--- src/rtl/ab_pkg.sv ---
// ab_pkg: shared address-bus encodings for the micro-op base/offset fields and interrupt vector low bytes
package ab_pkg;

    // Base select codes carried in op[5:3]
    localparam logic [2:0] BASE_ZERO = 3'b000;
    localparam logic [2:0] BASE_ABL  = 3'b001;
    localparam logic [2:0] BASE_PCL  = 3'b010;
    localparam logic [2:0] BASE_DB   = 3'b011;
    localparam logic [2:0] BASE_REG  = 3'b100;
    localparam logic [2:0] BASE_VEC  = 3'b101;

    // Offset select codes carried in op[2:0]
    localparam logic [2:0] OFF_ZERO = 3'b000;
    localparam logic [2:0] OFF_ONE  = 3'b001;
    localparam logic [2:0] OFF_REG  = 3'b010;
    localparam logic [2:0] OFF_DB   = 3'b011;
    localparam logic [2:0] OFF_DEC  = 3'b100;

    // Interrupt vector low bytes
    localparam logic [7:0] VEC_NMI = 8'hFA;
    localparam logic [7:0] VEC_RST = 8'hFC;
    localparam logic [7:0] VEC_IRQ = 8'hFE;

    // Vector select: 0 NMI, 1 RESET, 2/3 IRQ/BRK
    function automatic logic [7:0] vec_lo(input logic [1:0] vec);
        return (vec == 2'd0) ? VEC_NMI : (vec == 2'd1) ? VEC_RST : VEC_IRQ;
    endfunction

endpackage

--- src/rtl/abl.sv ---
// abl: address-bus-low stage; forms ADL = base + offset, registers ABL, PCL and the carry CO for the high stage
module abl
    import ab_pkg::*;
(
    input  logic       clk,
    input  logic       rst,
    input  logic       rdy,
    input  logic [5:0] op,
    input  logic [7:0] DB,
    input  logic [7:0] REG,
    input  logic [1:0] vec,
    input  logic       ld_pc,
    input  logic       inc_pc,
    output logic [7:0] ADL,
    output logic [7:0] ABL,
    output logic [7:0] PCL,
    output logic       CO
);

    logic [7:0] abl_q, abl_d;
    logic [7:0] pcl_q, pcl_d;
    logic       co_q, co_d;
    logic [7:0] base, offset;
    logic [8:0] sum;
    logic       carry_en;
    logic [2:0] base_sel, off_sel;

    assign base_sel = op[5:3];
    assign off_sel  = op[2:0];

    // Select base and offset, add them; decrement and reserved offsets never report a carry
    always_comb begin
        base = (base_sel == BASE_ABL) ? abl_q :
               (base_sel == BASE_PCL) ? pcl_q :
               (base_sel == BASE_DB)  ? DB    :
               (base_sel == BASE_REG) ? REG   :
               (base_sel == BASE_VEC) ? vec_lo(vec) : 8'h00;
        offset = (off_sel == OFF_ONE) ? 8'h01 :
                 (off_sel == OFF_REG) ? REG   :
                 (off_sel == OFF_DB)  ? DB    :
                 (off_sel == OFF_DEC) ? 8'hFF : 8'h00;
        carry_en = (off_sel == OFF_ONE) || (off_sel == OFF_REG) || (off_sel == OFF_DB);
        sum = {1'b0, base} + {1'b0, offset};
    end

    // Next-state: reset wins over rdy; PCL loads from the pre-edge ABL
    always_comb begin
        abl_d = rst ? 8'h00 : rdy ? sum[7:0] : abl_q;
        co_d  = rst ? 1'b0  : rdy ? (carry_en & sum[8]) : co_q;
        pcl_d = rst ? 8'h00 : (rdy && ld_pc) ? abl_q + {7'd0, inc_pc} : pcl_q;
    end

    // State registers
    always_ff @(posedge clk) begin
        abl_q <= abl_d;
        pcl_q <= pcl_d;
        co_q  <= co_d;
    end

    assign ADL = sum[7:0];
    assign ABL = abl_q;
    assign PCL = pcl_q;
    assign CO  = co_q;

endmodule
--- config.mk ---
export PLATFORM = ihp-sg13g2
export DESIGN_NAME = abl
export DESIGN_NICKNAME = d
export VERILOG_FILES = /design/src/rtl/ab_pkg.sv /design/src/rtl/abl.sv
export SDC_FILE = /design/constraint.sdc
export NUM_CORES = 1
export LEC_CHECK = 0
export BUFFER_PORTS_ARGS = -buffer_cell sg13g2_buf_2
export CAP_MARGIN = 10
export CORE_UTILIZATION = 58
export DETAILED_ROUTE_END_ITERATION = 10
export PLACE_DENSITY_LB_ADDON = 0.2
export SYNTH_ARGS = -nofsm -noshare
export SYNTH_HDL_FRONTEND = slang
export SYNTH_SLANG_ARGS = --single-unit
--- constraint.sdc ---
create_clock -name clk -period 3.08 [get_ports clk]
set_clock_uncertainty 0.2 [all_clocks]
set_input_delay 0.308 -clock clk [delete_from_list [all_inputs] [get_ports clk]]
set_output_delay 0.308 -clock clk [all_outputs]
set_load 0.05 [all_outputs]
* Word-level counts from Yosys, hierarchy flattened *
Cells that the tools add are included.

cells by class
  add/subtract/negate cells = 2
  eq/ne operators = 10
  muxes and demuxes = 11
  bitwise logic cells = 1
  reduce and logical (&&, ||, !) cells = 4

operators with widths
  operator            count
  $mux 8              9
  $eq 3x2->1 const B  4
  $add 8x8->9         1
  $eq 3x3->1 const B  3
  $add 8x1->8         1
  $eq 3x1->1 const B  2
  $mux 3              1
  $eq 2x1->1 const B  1
  $logic_not 2->1     1
  $logic_or 1x1->1    2
  $mux 2              1
  $and 1x1->1         1
  $logic_and 1x1->1   1

storage, ports and cells
  flip-flop bits (word level) = 17
  input bits = 29
  output and inout port bits = 25
  logic and storage cells = 31

* Depth between registers and ports, before layout *
  depth after elaboration = 10
  depth in mapped cells = 11
  gate-level depth less buffers = 9

* Least setup slack after synthesis *
No wires, ideal clock.

  kind = reg-to-output
  start point = register abl_q[0], in the netlist ABL[0]
  end point = output port ADL[7]
  arrival time = 1.691 ns
  required time = 2.572 ns
  path slack = 0.881 ns
  stages on the path, launching flop included = 9
  path buffers = 0
  cell sequence = dfrbpq_1 nor2b_1 a22oi_1 a22oi_1 o21ai_1 a221oi_1 nor3_1 nor3_2 xnor2_1

between the ends
  cells in the longest elaborated chain, start to end = 2

ends and longest elaborated chain
  item                    RTL line   source
  start, declared         abl.sv:20  logic [7:0] abl_q, abl_d;
  start signal, assigned  abl.sv:55  abl_q <= abl_d;
  $mux 8                  abl.sv:33  base = (base_sel == BASE_ABL) ? abl_q :
  $add 8x8->9             abl.sv:43  sum = {1'b0, base} + {1'b0, offset};
  end, declared           abl.sv:14  output logic [7:0] ADL,

No other way between the ends.

* Worst setup path after layout *
  start point = input port op[4]
  end point = output port ADL[7]

between the ends
  cells in the longest elaborated chain, start to end = 7
  elaborated cells between the ends (all ways) = 11

ends and longest elaborated chain
  item             RTL line   source
  start, declared  abl.sv:8   input logic [5:0] op,
  $eq 3x3->1       abl.sv:37  (base_sel == BASE_VEC) ? vec_lo(vec) : 8'h00;
  $mux 8           abl.sv:37
  $mux 8           abl.sv:36  (base_sel == BASE_REG) ? REG :
  $mux 8           abl.sv:35  (base_sel == BASE_DB) ? DB :
  $mux 8           abl.sv:34  (base_sel == BASE_PCL) ? pcl_q :
  $mux 8 (*)       abl.sv:33
  $add 8x8->9 (*)  abl.sv:43

Mark *: on every way between the ends. The rest lies on a longest branch, timed or not.

==> flow_summary.yaml <==
grt:
  grt_first_pass_wirelength_um: 10300
  grt_usage_pct: 8.35
  metal4_usage_pct: 0
  grt_max_degree: 9
  grtUsagemetal3_pct: 11.5
  top_usage_layer: "Metal2"
  use_metal2_pct: 23.4
  antenna_found_initial: 0
  gr-total-overflow: 0
  grt_pass1_vias: 1652
clock_network:
  cts_inserted_buffers: 5
  clock_path_buffers: 2
  cts_tree: "done"
  cts_repair_resize_count: 0
  clkLatencyLatePin_ns: 0.19
  ctsHoldBuffers: 0
  cts-root-buf: "buf_4"
  h-tree-depth: 2
  postCtsSetupRepairBufs: 0
  clk_pin_slew_ns: 0.04
  clkSinkCount: 17
critical_path:
  cp_cell_sequence: "buf_2 > buf_1 > nor2b_2 > a221oi_1 > o21ai_1 > o21ai_1 > a221oi_1 > nor3_1 > nor3_2 > xnor2_1 > buf_2"
  cp-end-kind: "primary output"
  slowest_stage: "a221oi_1"
  slowest_delay_ns: 0.33
  critPathKind: "in -> out"
  arrival_ns: 2.09
  crit_required_ns: 2.57
  cp-start-kind: "input pin"
  crit_path_max_fanout: 7
floorplan:
  well_tap_count: 0
  core_um2: 4800
  die_w_um: 106
  fp.dieH_um: 106
  die_area_um2: 11300
  rows: 18
  start_util_pct: 61.1
  ios: 54
synth:
  yosysTopAreaCellShare_pct: 28.4
  synthCells: 222
  syn_area_um2: 2930
  netlist_top_cells_area: "dfrbpq_1 28%, nor2_1 9.4%, mux2_1 8.7%"
  synth_seq_cells: 17
  ys_top_cells_by_count: "38 x nor2_1, 26 x a21oi_1, 19 x nand2_1"
  synthDistinctLibCells: 30
  synth_ff_type: "dfrbpq_1"
  synth_largest_area_cell: "dfrbpq_1"
  yosysWarnings: 1
  synth_area_per_cell_um2: 13.2
  synth_most_common_cell: "nor2_1"
  ys_seq_area_share_pct: 28.4
routing:
  drcViolationCount: 0
  num_vias: 1711
  antenna_left: 0
  wl_per_cell_um: 22.3
  viasPerCell: 5.67
  wl_um: 6740
  first_iter_violations: 111
  first_pass_iters: 4
hold_path:
  hold_class: "in -> reg"
cells_and_area:
  seqCellArea_um2: 833
  fillers: 256
  fin_util_pct: 74.7
  drive_above_1_share_pct: 20.9
  diodes: 0
  final_area_um2: 3590
  multiInputGateArea_um2: 1930
  fin_nets: 330
  areaGrowthSynthToFinish_pct: 22.3
pwr:
  power_density_nw_per_um2: 184
  power_switching_share_pct: 31.2
  p_clk_share_pct: 18.1
  ir_drop_v: 0.00246
  p_leak_nw: 90.5
  internal_power_w: 0.000455
  power_frac_comb_pct: 32.6
  switching_power_w: 0.000206
  seq_power_share_pct: 49.3
placed_design:
  gp_congestion: 0.489
  hpwl_um: 5690
  io_buffers: 53
  dpl-instance-area_um2: 3500
  dp_slack_ns: 0.519
timing:
  setup_viol: 0
  max_freq_ghz: 0.385
  relSlewSlack_pct: 86.6
  min_period_ns: 2.60
  hold_viol_final: 0
  setup-tns-final_ns: 0
  post-route-period-util_pct: 84.4
  drv_slew: 0
  rsz0062_at_grt: "false"
  tightest_slew_ns: 0.335
  setup_slack_ns: 0.482
  drv_fanout: 0
run:
  drv_cap: 0
run_status:
  outcome: "completed"
==> state kept, by name, indices dropped and copies added, names as in the netlist <==
name and flops:
ABL 8, CO 1, PCL 8
==> power by group through the flow <==
| stage | Clock (W) | Combinational (W) | Sequential [W] |
|---|---|---|---|
| 5_1_grt | 0.000133 | 0.000232 | 0.000328 |
| 2_1_floorplan | 0 | 0.000134 | 0.000348 |
| 3_5_place_dp | 0 | 0.000214 | 0.000330 |
| 4_1_cts | 0.000121 | 0.000215 | 0.000326 |
| 6_report | 0.000120 | 0.000216 | 0.000326 |
| 3_3_place_gp | 0 | 0.000211 | 0.000329 |
==> worst max-delay path: cells and delay by family <==
family / cells / cell delay [ns]
buffers and inverters: 3 / 0.40
AOI/OAI and AO/OA: 4 / 0.75
xor gates and xnor gates: 1 / 0.12
and+or+nand+nor: 3 / 0.51
==> worst paths after layout <==
check	slack [ns]	startpoint	to	cells after the start
worst min-delay path	0.11	rst	ABL[7]	2
worst min register to register	0.13	PCL[0]	PCL[0]	2
worst max-delay path	0.48	op[4]	ADL[7]	11
worst max register to register	1.10	ABL[0]	ABL[7]	9
==> metrics by stage <==
step | total power [W] | hold WS, ns | instances
6_report | 0.000662 | 0.114 | 302
5_1_grt | 0.000692 | 0.123 | 302
3_3_place_gp | 0.000541 | 0.115 | 294
2_1_floorplan | 0.000482 | 0.236 | 238
4_1_cts | 0.000662 | 0.117 | 302
3_5_place_dp | 0.000544 | 0.121 | 294
==> cell type report <==
class,count,area share (%)
multi-input cells,187,53.8
flip-flops and latches,17,23.2
repair buffers,65,15.8
tie cells,17,3.44
clock buffers,5,2.02
inverters,8,1.26
clock inverters,3,0.455
==> routing by layer <==
metal | routed length [µm] | part of all wire [%] | up-vias
Metal1 | - | - | 919
Metal2 | 4010 | 60 | 754
Metal3 | 2580 | 38 | 38
Metal4 | 151 | 2.2 | 0
Metal5 | 0 | 0 | -
==> logic make-up after synthesis <==
| family | Yosys count | synth area share (%) |
|---|---|---|
| and+or+nand+nor | 98 | 28.2 |
| buffers and inverters | 17 | 5.57 |
| other | 1 | 0.248 |
| xor gates and xnor gates | 20 | 9.90 |
| muxes | 14 | 8.66 |
| AOI/OAI and AO/OA | 55 | 19.1 |
| DFF | 17 | 28.4 |
==> cells in the final DEF, fill, tap and decap left out <==
cell type  instances
nand4_1            1
dfrbpq_1          17
nand2b_1           6
buf_4              5
nand2_1           19
nor2b_1           10
nor2_1            38
mux2_1            14
inv_2              1
nand3_1            2
nor3_2             1
inv_1             10
or3_1              1
nor3_1             9
a21oi_1           26
or2_1              1
nor2b_2            3
buf_1             12
tiehi             17
xnor2_1           12
and3_1             1
and2_1             2
a22oi_1            7
xor2_1             8
a221oi_1           6
a21o_1             4
nor4_1             1
buf_2             53
o21ai_1           12
nand3b_1           3
No activity file was read; power rests on OpenSTA's default activity.
